==> config.mk <==
export PLATFORM = asap7
export DESIGN_NAME = phased_array_burst_sequencer_flat
export DESIGN_NICKNAME = d
export VERILOG_FILES = /design/src/rtl/phased_array_burst_sequencer_if.sv /design/src/rtl/phased_array_burst_sequencer.sv /design/src/flat_wrapper.sv
export SDC_FILE = /design/constraint.sdc
export NUM_CORES = 2
export LEC_CHECK = 0
export BUFFER_PORTS_ARGS = -buffer_cell BUFx4_ASAP7_75t_R
export CAP_MARGIN = 10
export CORE_MARGIN = 1.5
export CORE_UTILIZATION = 40
export CORNER = TC
export CTS_CLUSTER_SIZE = 12
export DETAILED_ROUTE_END_ITERATION = 12
export GPL_TIMING_DRIVEN = 0
export PLACE_DENSITY_LB_ADDON = 0.15
export SYNTH_ARGS = -nofsm -noshare
export SYNTH_HDL_FRONTEND = slang
export SYNTH_SLANG_ARGS = --single-unit
==> constraint.sdc <==
# times in ps, capacitances in fF
create_clock -name clk24 -period 761 [get_ports clk24]
set_input_delay 114.15 -clock clk24 [delete_from_list [all_inputs] [get_ports clk24]]
set_output_delay 114.15 -clock clk24 [all_outputs]
set_load 2 [all_outputs]
==> src/rtl/phased_array_burst_sequencer_if.sv <==
// Host-side bundle for the burst sequencer: delay-table config, burst control and speaker drive.
// Latency: none (pure signal bundle).
// Backpressure: none; start/cfg are level-sampled and silently dropped when the sequencer is busy.
interface phased_array_burst_sequencer_if #(
    parameter int NUM_CH  = 37,
    parameter int DELAY_W = 10
);
    logic                cfg_we;
    logic [5:0]          cfg_addr;
    logic [DELAY_W-1:0]  cfg_data;
    logic                start;
    logic                abort;
    logic                busy;
    logic                listening;
    logic                done;
    logic [NUM_CH-1:0]   speakers;

    // Host / config side
    modport master (
        output cfg_we, cfg_addr, cfg_data, start, abort,
        input  busy, listening, done, speakers
    );

    // Sequencer side
    modport slave (
        input  cfg_we, cfg_addr, cfg_data, start, abort,
        output busy, listening, done, speakers
    );
endinterface

==> src/rtl/phased_array_burst_sequencer.sv <==
// Fires one steered 40 kHz burst on every speaker channel, then holds a listen window and pulses done.
// Latency: channel i rises d_i+1 edges after the edge sampling start; done one cycle after the last LISTEN cycle.
// Backpressure: none; start and config writes are ignored while busy, abort returns to IDLE on the next edge.
module phased_array_burst_sequencer #(
    parameter int NUM_CH        = 37,
    parameter int DELAY_W       = 10,
    parameter int HALF_PERIOD   = 300,
    parameter int BURST_CYCLES  = 8,
    parameter int LISTEN_CYCLES = 24000
) (
    input  logic                          clk24,
    input  logic                          rst_n,
    phased_array_burst_sequencer_if.slave bus
);

    localparam int MAX_DELAY = (1 << DELAY_W) - 1;
    localparam int BURST_LEN = BURST_CYCLES * 2 * HALF_PERIOD;
    // FIRE lasts long enough for the largest possible delay to finish its burst.
    localparam int FIRE_LAST = MAX_DELAY + BURST_LEN - 1;
    localparam int T_W       = $clog2(FIRE_LAST + 1);
    localparam int PH_W      = (HALF_PERIOD > 1) ? $clog2(HALF_PERIOD) : 1;
    localparam int HALVES    = 2 * BURST_CYCLES;
    localparam int HN_W      = $clog2(HALVES + 1);
    localparam int LC_W      = (LISTEN_CYCLES > 1) ? $clog2(LISTEN_CYCLES) : 1;

    localparam logic [T_W-1:0]  T_LAST   = T_W'(FIRE_LAST);
    localparam logic [PH_W-1:0] PH_LAST  = PH_W'(HALF_PERIOD - 1);
    // Half-period index value meaning "channel not emitting" (before its delay or after its last pulse).
    localparam logic [HN_W-1:0] HN_DONE  = HN_W'(HALVES);
    localparam logic [LC_W-1:0] LC_LAST  = LC_W'(LISTEN_CYCLES - 1);
    localparam logic [5:0]      ADDR_LIM = 6'(NUM_CH);

    typedef enum logic [1:0] {
        S_IDLE   = 2'd0,
        S_FIRE   = 2'd1,
        S_LISTEN = 2'd2
    } state_t;

    state_t              state;
    logic [T_W-1:0]      t;
    logic [LC_W-1:0]     lc;
    logic                busy_q;
    logic                listening_q;
    logic                done_q;

    logic [DELAY_W-1:0]  dly [NUM_CH];
    logic                cfg_ok;

    // Per-channel carrier position: ph = clocks into the current half period, hn = half-period index.
    logic [PH_W-1:0]     ph_q [NUM_CH];
    logic [HN_W-1:0]     hn_q [NUM_CH];
    logic [PH_W-1:0]     ph_d [NUM_CH];
    logic [HN_W-1:0]     hn_d [NUM_CH];
    logic [NUM_CH-1:0]   spk_d;
    logic [NUM_CH-1:0]   spk_q;

    assign bus.busy      = busy_q;
    assign bus.listening = listening_q;
    assign bus.done      = done_q;
    assign bus.speakers  = spk_q;

    // Table writes only land in IDLE so the delays cannot move under a running burst.
    assign cfg_ok = (state == S_IDLE) && bus.cfg_we && (bus.cfg_addr < ADDR_LIM);

    // Burst control FSM: IDLE -> FIRE (t counts) -> LISTEN (lc counts) -> IDLE with done.
    always_ff @(posedge clk24 or negedge rst_n) begin
        if (!rst_n) begin
            state       <= S_IDLE;
            t           <= '0;
            lc          <= '0;
            busy_q      <= 1'b0;
            listening_q <= 1'b0;
            done_q      <= 1'b0;
        end else begin
            done_q <= 1'b0;
            case (state)
                S_IDLE: begin
                    t  <= '0;
                    lc <= '0;
                    // abort wins over a simultaneous start
                    if (bus.start && !bus.abort) begin
                        state  <= S_FIRE;
                        busy_q <= 1'b1;
                    end
                end
                S_FIRE: begin
                    if (bus.abort) begin
                        state  <= S_IDLE;
                        busy_q <= 1'b0;
                        t      <= '0;
                    end else if (t == T_LAST) begin
                        state       <= S_LISTEN;
                        listening_q <= 1'b1;
                        t           <= '0;
                    end else begin
                        t <= t + 1'b1;
                    end
                end
                S_LISTEN: begin
                    if (bus.abort) begin
                        state       <= S_IDLE;
                        busy_q      <= 1'b0;
                        listening_q <= 1'b0;
                        lc          <= '0;
                    end else if (lc == LC_LAST) begin
                        state       <= S_IDLE;
                        busy_q      <= 1'b0;
                        listening_q <= 1'b0;
                        done_q      <= 1'b1;
                        lc          <= '0;
                    end else begin
                        lc <= lc + 1'b1;
                    end
                end
                default: begin
                    state       <= S_IDLE;
                    busy_q      <= 1'b0;
                    listening_q <= 1'b0;
                    t           <= '0;
                    lc          <= '0;
                end
            endcase
        end
    end

    // Steering-delay table; a write in the start cycle is visible at t=0 of that burst.
    always_ff @(posedge clk24 or negedge rst_n) begin
        if (!rst_n) begin
            for (int i = 0; i < NUM_CH; i++) begin
                dly[i] <= '0;
            end
        end else if (cfg_ok) begin
            dly[bus.cfg_addr] <= bus.cfg_data;
        end
    end

    // Next carrier state per channel: launch when t reaches the channel delay, then walk
    // through HALVES half periods, driving high on the even ones.
    always_comb begin
        logic [PH_W-1:0] cur_ph;
        logic [HN_W-1:0] cur_hn;
        for (int i = 0; i < NUM_CH; i++) begin
            ph_d[i]  = '0;
            hn_d[i]  = HN_DONE;
            spk_d[i] = 1'b0;
            cur_ph   = ph_q[i];
            cur_hn   = hn_q[i];
            if (t == T_W'(dly[i])) begin
                cur_ph = '0;
                cur_hn = '0;
            end
            if ((state == S_FIRE) && !bus.abort && (cur_hn != HN_DONE)) begin
                spk_d[i] = ~cur_hn[0];
                if (cur_ph == PH_LAST) begin
                    ph_d[i] = '0;
                    hn_d[i] = cur_hn + 1'b1;
                end else begin
                    ph_d[i] = cur_ph + 1'b1;
                    hn_d[i] = cur_hn;
                end
            end
        end
    end

    // Register the speaker drive and carrier counters; everything idles outside FIRE.
    always_ff @(posedge clk24 or negedge rst_n) begin
        if (!rst_n) begin
            spk_q <= '0;
            for (int i = 0; i < NUM_CH; i++) begin
                ph_q[i] <= '0;
                hn_q[i] <= HN_DONE;
            end
        end else begin
            spk_q <= spk_d;
            for (int i = 0; i < NUM_CH; i++) begin
                ph_q[i] <= ph_d[i];
                hn_q[i] <= hn_d[i];
            end
        end
    end

endmodule

==> src/flat_wrapper.sv <==
// flat-port wrapper written by rule: the top's interface ports become plain ports
module phased_array_burst_sequencer_flat 
#(
    parameter int NUM_CH        = 37,
    parameter int DELAY_W       = 10,
    parameter int HALF_PERIOD   = 300,
    parameter int BURST_CYCLES  = 8,
    parameter int LISTEN_CYCLES = 24000
)
  (clk24, rst_n, bus_cfg_we, bus_cfg_addr, bus_cfg_data, bus_start, bus_abort, bus_busy, bus_listening, bus_done, bus_speakers);
  phased_array_burst_sequencer_if #(.NUM_CH(NUM_CH), .DELAY_W(DELAY_W)) bus_i ();
  input  logic clk24;
  input  logic rst_n;
  input wire logic [$bits(bus_i.cfg_we)-1:0] bus_cfg_we;
  input wire logic [$bits(bus_i.cfg_addr)-1:0] bus_cfg_addr;
  input wire logic [$bits(bus_i.cfg_data)-1:0] bus_cfg_data;
  input wire logic [$bits(bus_i.start)-1:0] bus_start;
  input wire logic [$bits(bus_i.abort)-1:0] bus_abort;
  output wire logic [$bits(bus_i.busy)-1:0] bus_busy;
  output wire logic [$bits(bus_i.listening)-1:0] bus_listening;
  output wire logic [$bits(bus_i.done)-1:0] bus_done;
  output wire logic [$bits(bus_i.speakers)-1:0] bus_speakers;
  assign bus_i.cfg_we = bus_cfg_we;
  assign bus_i.cfg_addr = bus_cfg_addr;
  assign bus_i.cfg_data = bus_cfg_data;
  assign bus_i.start = bus_start;
  assign bus_i.abort = bus_abort;
  assign bus_busy = bus_i.busy;
  assign bus_listening = bus_i.listening;
  assign bus_done = bus_i.done;
  assign bus_speakers = bus_i.speakers;
  phased_array_burst_sequencer #(.NUM_CH(NUM_CH), .DELAY_W(DELAY_W), .HALF_PERIOD(HALF_PERIOD), .BURST_CYCLES(BURST_CYCLES), .LISTEN_CYCLES(LISTEN_CYCLES)) u_core (.clk24(clk24), .rst_n(rst_n), .bus(bus_i));
endmodule
; ---- After elaboration in Yosys (flattened, before gate mapping)
; Index checks and enable logic that the tools add are counted.
[classes]
addsub = 76
mul = 0
n_div = 0
order_cmp = 3
eq_ne = 121
shift = 0
n_mux = 285
bitwise_logic = 39
reduce_logical = 47
[op_table]
columns = op, n
row1 = $mux 9, 111
row2 = $mux 5, 111
row3 = $eq 13x10->1, 37
row4 = $bwmux 370, 1
row5 = $add 9x1->9 const B, 37
row6 = $eq 9x9->1 const B, 37
row7 = $add 5x1->5 const B, 37
row8 = $ne 5x5->1 const B, 37
row9 = $demux 10 s6, 1
row10 = $mux 1, 46
row11 = $logic_and 1x1->1, 42
row12 = $not 1->1, 38
row13 = $mux 15, 2
row14 = $pmux 15 s2, 1
row15 = $mux 13, 2
row16 = $pmux 13 s2, 1
row17 = $add 15x1->15 const B, 1
row18 = $eq 15x15->1 const B, 1
row19 = $add 13x1->13 const B, 1
row20 = $eq 13x13->1 const B, 1
row21 = $mux 10, 1
row22 = $mux 2, 5
row23 = $ge 7x7->1 const B, 1
row24 = $lt 7x1->1 const B, 1
row25 = other kinds (13), 18
[word_totals]
regBits = 958
latch_bits = 0
mem_bits_rw = 0
rom_bits = 0
inputBits = 21
out_inout_bits = 40
wordCells = 689
memories = 0

; ---- Depth between registers and ports, before layout
[depth]
depth_word = 6
mapped_depth = 9
ltp_nobuf = 5

; ---- Worst setup path after synthesis
; Ideal clock, no wire load.
[synth_path]
path_type = input-to-reg
from = input bus_cfg_we
to = register u_core.dly[184] (netlist bit)
setup_ps = 18.8
arrival_ps = 312.2
required_time_ps = 742.2
setup_slack_ps = 430.0
stages = 7
path_buffers = 3
cell_sequence = AND3x2 OA211x2 BUFx3 BUFx3 AND3x1 BUFx2 OA21x2
[synth_via]
elab_chain_cells = 2
[synth_rtl]
columns = element, line
row1 = start: declaration, flat_wrapper.sv:14  ; input wire logic [$bits(bus_i.cfg_we)-1:0] bus_cfg_we;
row2 = $logic_and 1x1->1 (2 in series), phased_array_burst_sequencer.sv:63  ; assign cfg_ok = (state == S_IDLE) && bus.cfg_we && (bus.cfg_addr < ADDR_LIM);
row3 = end signal: indexed assignment, phased_array_burst_sequencer.sv:133  ; dly[bus.cfg_addr] <= bus.cfg_data;
row4 = end: declaration, phased_array_burst_sequencer.sv:46  ; logic [DELAY_W-1:0] dly [NUM_CH];
; Every way passes these cells.
; A chain may end at the register's enable or synchronous reset.

; ---- Worst setup path in the final report
[layout_path]
from = register u_core.t[10]
to = register u_core.spk_q[5] (netlist: u_core.bus.speakers[5])
[layout_via]
elab_chain_cells = 5
word_cells_on_any_way = 6
cone_classes = eq/ne: 2 / mux: 2 / bitwise: 1 / reduce/logical: 1
[layout_rtl]
columns = element, line
row1 = start: declaration, phased_array_burst_sequencer.sv:40  ; logic [T_W-1:0] t;
row2 = start signal: assignment, phased_array_burst_sequencer.sv:96  ; t <= t + 1'b1;
row3 = $eq 13x10->1 *, phased_array_burst_sequencer.sv:148  ; if (t == T_W'(dly[i])) begin
row4 = $mux 5 *, phased_array_burst_sequencer.sv:148
row5 = $ne 5x5->1, phased_array_burst_sequencer.sv:152  ; if ((state == S_FIRE) && !bus.abort && (cur_hn != HN_DONE)) begin
row6 = $logic_and 1x1->1, phased_array_burst_sequencer.sv:152
row7 = $mux 1 *, phased_array_burst_sequencer.sv:152
row8 = named net u_core.spk_d[5], phased_array_burst_sequencer.sv:54  ; logic [NUM_CH-1:0] spk_d;
row9 = end signal: assignment, phased_array_burst_sequencer.sv:174  ; spk_q <= spk_d;
row10 = end: declaration, phased_array_burst_sequencer.sv:55  ; logic [NUM_CH-1:0] spk_q;
; Mark *: on every way through the listed nets, which the timed path passes. The rest lies on a longest branch.

==> out/summary.md <==
Data on the critical path is required at its endpoint by 838 ps. For the number of I/O pins, the log shows 61. Cell at the root of the clock tree: BUFx16f. The setup path with the least slack is of type reg2reg. Hold is met by 39.9 ps. In this run the worst path has a maximum fanout of 10. Summing the sequential cell areas from Yosys gives 47.7% of the chip area. Entering global routing, the biggest net connects 120 pins. For this run, the number of standard cells in the final layout without fillers is 6417. The run gives 0 as the cts-stage hold buffer count.

TritonCTS created 89 clock buffers. Walking the worst path, the cells encountered are NAND3x1, BUFx3, BUFx2, OR4x1, NOR3x1, OA21x2, OA21x2. The analysis attributes to cell leakage a power of 685 nW. The share of async-settable or async-resettable flops after synthesis came out at 100%. Slew of the pin with the lowest slew margin: 333 ps.

The commonest cells after synthesis are DFFASRHQNx1 (958), XOR2x2 (466), AND3x1 (425), AO21x1 (384), NOR2x1 (353). STA classifies the critical path endpoint as a flip-flop. Routability-driven placement finished with a final weighted congestion of 0.574. The area inside the core boundary was 1890 µm²; the width of the chip was 46.6 µm. Global routing used 9.51% of the available tracks across all layers.

The final critical path time including I/O delays and setup works out to 419 ps. The first global-routing pass estimated 26000 µm of wire. The count of buffers inserted at the top-level ports was 52.

The run gives 3.43 mV as the maximum resistive drop on vdd. In the final layout, the share of cells above drive strength 1 is 24.0%. The number of different library cells used by synthesis comes to 40.

The detail route stage leaves a number of antenna-violating nets equal to 0. In the final layout, flip-flops and latches occupy 363 µm². The cell area after synthesis is 761 µm². For this run, design rule violations remaining after detail routing come to 0. Summed over all nets, the half-perimeter wirelength after detailed placement is 11600 µm. The average wire per cell in the routed design came out at 2.76 µm. The final reports fail on slew limit. The run gives 6320 as the post-placement cell count. Post-route worst setup slack: 342 ps. Adding up every negative setup slack in the final design gives 0 ps. Maximum level of the CTS H-tree: 3. The number of synthesized register bits was 958; the starting density of the core was 40.2%. The tools report the cell area after layout as 865 µm². Setup violations remaining at the end of the flow were counted as 0. The most prevalent standard cell on the critical path was OA21x2.

The average instance in the mapped netlist occupies 0.155 µm². The mean number of vias per cell is 7.89, and the layout-stage area growth over the synthesis result is 13.6%. The tools report the maximum clock frequency as 2390 MHz. The later pin in the worst-skew pair is clocked with a latency of 106 ps. The final-report hold violation count was 0; the utilization after layout was 45.7%. The routed wire length is 17700 µm. In the post-synthesis netlist, the biggest area contributors are DFFASRHQNx1 (48%), XOR2x2 (9.8%), AND3x1 (4.9%). The dominant register cell in the synthesized netlist is DFFASRHQNx1. The synthesized design spends more area on one cell type than any other, namely DFFASRHQNx1. The worst-case clock skew was 16.1 ps; the synthesis warning total was 1.

Summing over every cut layer, the via total after detailed routing is 50600. 0 antenna diodes ended up in the layout. The run gives 958 as the clock net sink count. The worst setup path is launched from a flip-flop.

The floorplan has 161 rows. The final max-slew violation count was 55. The total setup buffers inserted after CTS was 0. The min-delay analysis places its worst path in the category in2async. Via count of the first global-routing pass: 44000.

The setup slack after placement is 298 ps. Once placement finished, the instance area stood at 824 µm². Clock-pin slew was measured on the worst setup and hold paths at 13 ps. For this design the ratio of total power to cell area is 3830 nW/µm².

Critical path's slowest cell: DFFASRHQNx1. Before antenna repair, the detailed router went through 6 iterations. The number of gates resized after CTS was 0. Setup repair after global routing left no endpoint under its margin. The final layout contains 6030 nets. For this run the aggregate overflow at the end of global routing stands at 0. TritonCTS built the clock tree. The headroom to the max-slew limit is -4.16%. No sink is reached through more buffers than the 3 on the longest clock path. The tool flagged a number of max-cap violations equal to 0. The area of the die was 2170 µm². The final critical path takes up 55.1% of the cycle. The flow ran to the end, but the final reports show violations. The endpoint arrival time on the critical path was 496 ps; the first-iteration detailed-routing DRC count was 1159. The instance count of the mapped netlist came out at 4899. The floorplan die height was 46.6 µm; the number of filler cells placed in the layout was 9284. The worst stage delay on the critical path was 79 ps.

In this run the biggest area consumer among cell types represents 47.7% of the synthesized area. The design draws 3.31 mW. In the final layout, the multi-input gates occupy 362 µm². The library cell with the highest instance count after synthesis is DFFASRHQNx1.
[cells by family (layout without fill, tap and decap cells)]
family / Yosys count / in the layout / share of synthesized area, %
AOI/OAI and AO/OA: 778 / 778 / 10.5
buffers and inverters: 573 / 731 / 4.70
and+or+nand+nor: 1991 / 1991 / 24.5
other: 1 / 958 / 0.00575
DFF: 958 / 958 / 47.7
xor gates and xnor gates: 598 / 598 / 12.6
[cells in the final DEF (no fill, tap or decap), types with 215 or more instances in the layout]
master / instances
XOR2x2: 466
OR4x1: 215
NAND2x1: 227
INVx1: 342
OR3x1: 258
AND3x1: 425
AO21x1: 384
TIEHIx1: 958
NOR2x1: 353
DFFASRHQNx1: 958
[power breakdown]
| group | switching (mW) | internal [mW] |
|---|---|---|
| clock | 0.579 | 1.19 |
| combinational | 0.183 | 0.188 |
| sequential | 0.0604 | 1.12 |
[final timing paths]
| path | startpoint | end | slack [ps] | cells after the start |
|---|---|---|---|---|
| min | rst_n | u_core.bus.speakers[31] | 40 | 2 |
| max reg2reg | u_core.t[10] | u_core.bus.speakers[5] | 342 | 7 |
| min reg2reg | u_core.dly[164] | u_core.dly[164] | 60 | 1 |
| max | u_core.t[10] | u_core.bus.speakers[5] | 342 | 7 |
| max in group asynchronous | rst_n | u_core.hn_q[174] | 343 | 4 |
| min in group clk24 | bus_cfg_data[0] | u_core.dly[280] | 50 | 2 |
[per-layer routing]
metal | track usage, % | vias up | wire length [µm] | share of wire [%]
M5 | 1.42 | 0 | 354 | 2.0
M1 | - | 18000 | - | -
M6 | 0 | 0 | 0 | 0
M3 | 19.1 | 2486 | 8680 | 49
M2 | 24.0 | 29900 | 7260 | 41
M4 | 1.99 | 230 | 1400 | 7.9
M7 | 0 | - | 0 | 0
[critical path: cells and delay by family (launching register included)]
family	cells	cell delay (ps)
AO/OA/AOI/OAI	2	69
buffers and inverters	2	92
flip-flops	1	79
AND/OR/NAND/NOR	3	130
[final cells by class]
type / count / area share [%]
flip-flops and latches: 958 / 42.0
multi-input cells: 3367 / 41.9
tie cells: 958 / 4.85
clock buffers: 94 / 4.60
plain buffers: 231 / 2.41
inverters: 342 / 1.73
well taps: 403 / 1.36
repair buffers: 62 / 1.13
clock inverters: 2 / 0.0337
[registers in the layout, summed over array words and instances, names as in the netlist]
| name | cells |
|---|---|
| u_core.hn_q | 185 |
| u_core.dly | 370 |
| u_core.t | 13 |
| u_core.bus.speakers | 37 |
| u_core.lc | 15 |
| u_core.bus.busy | 1 |
| u_core.state | 2 |
| u_core.bus.listening | 1 |
| u_core.bus.done | 1 |
| u_core.ph_q | 333 |
(Power assumes the default switching activity.)
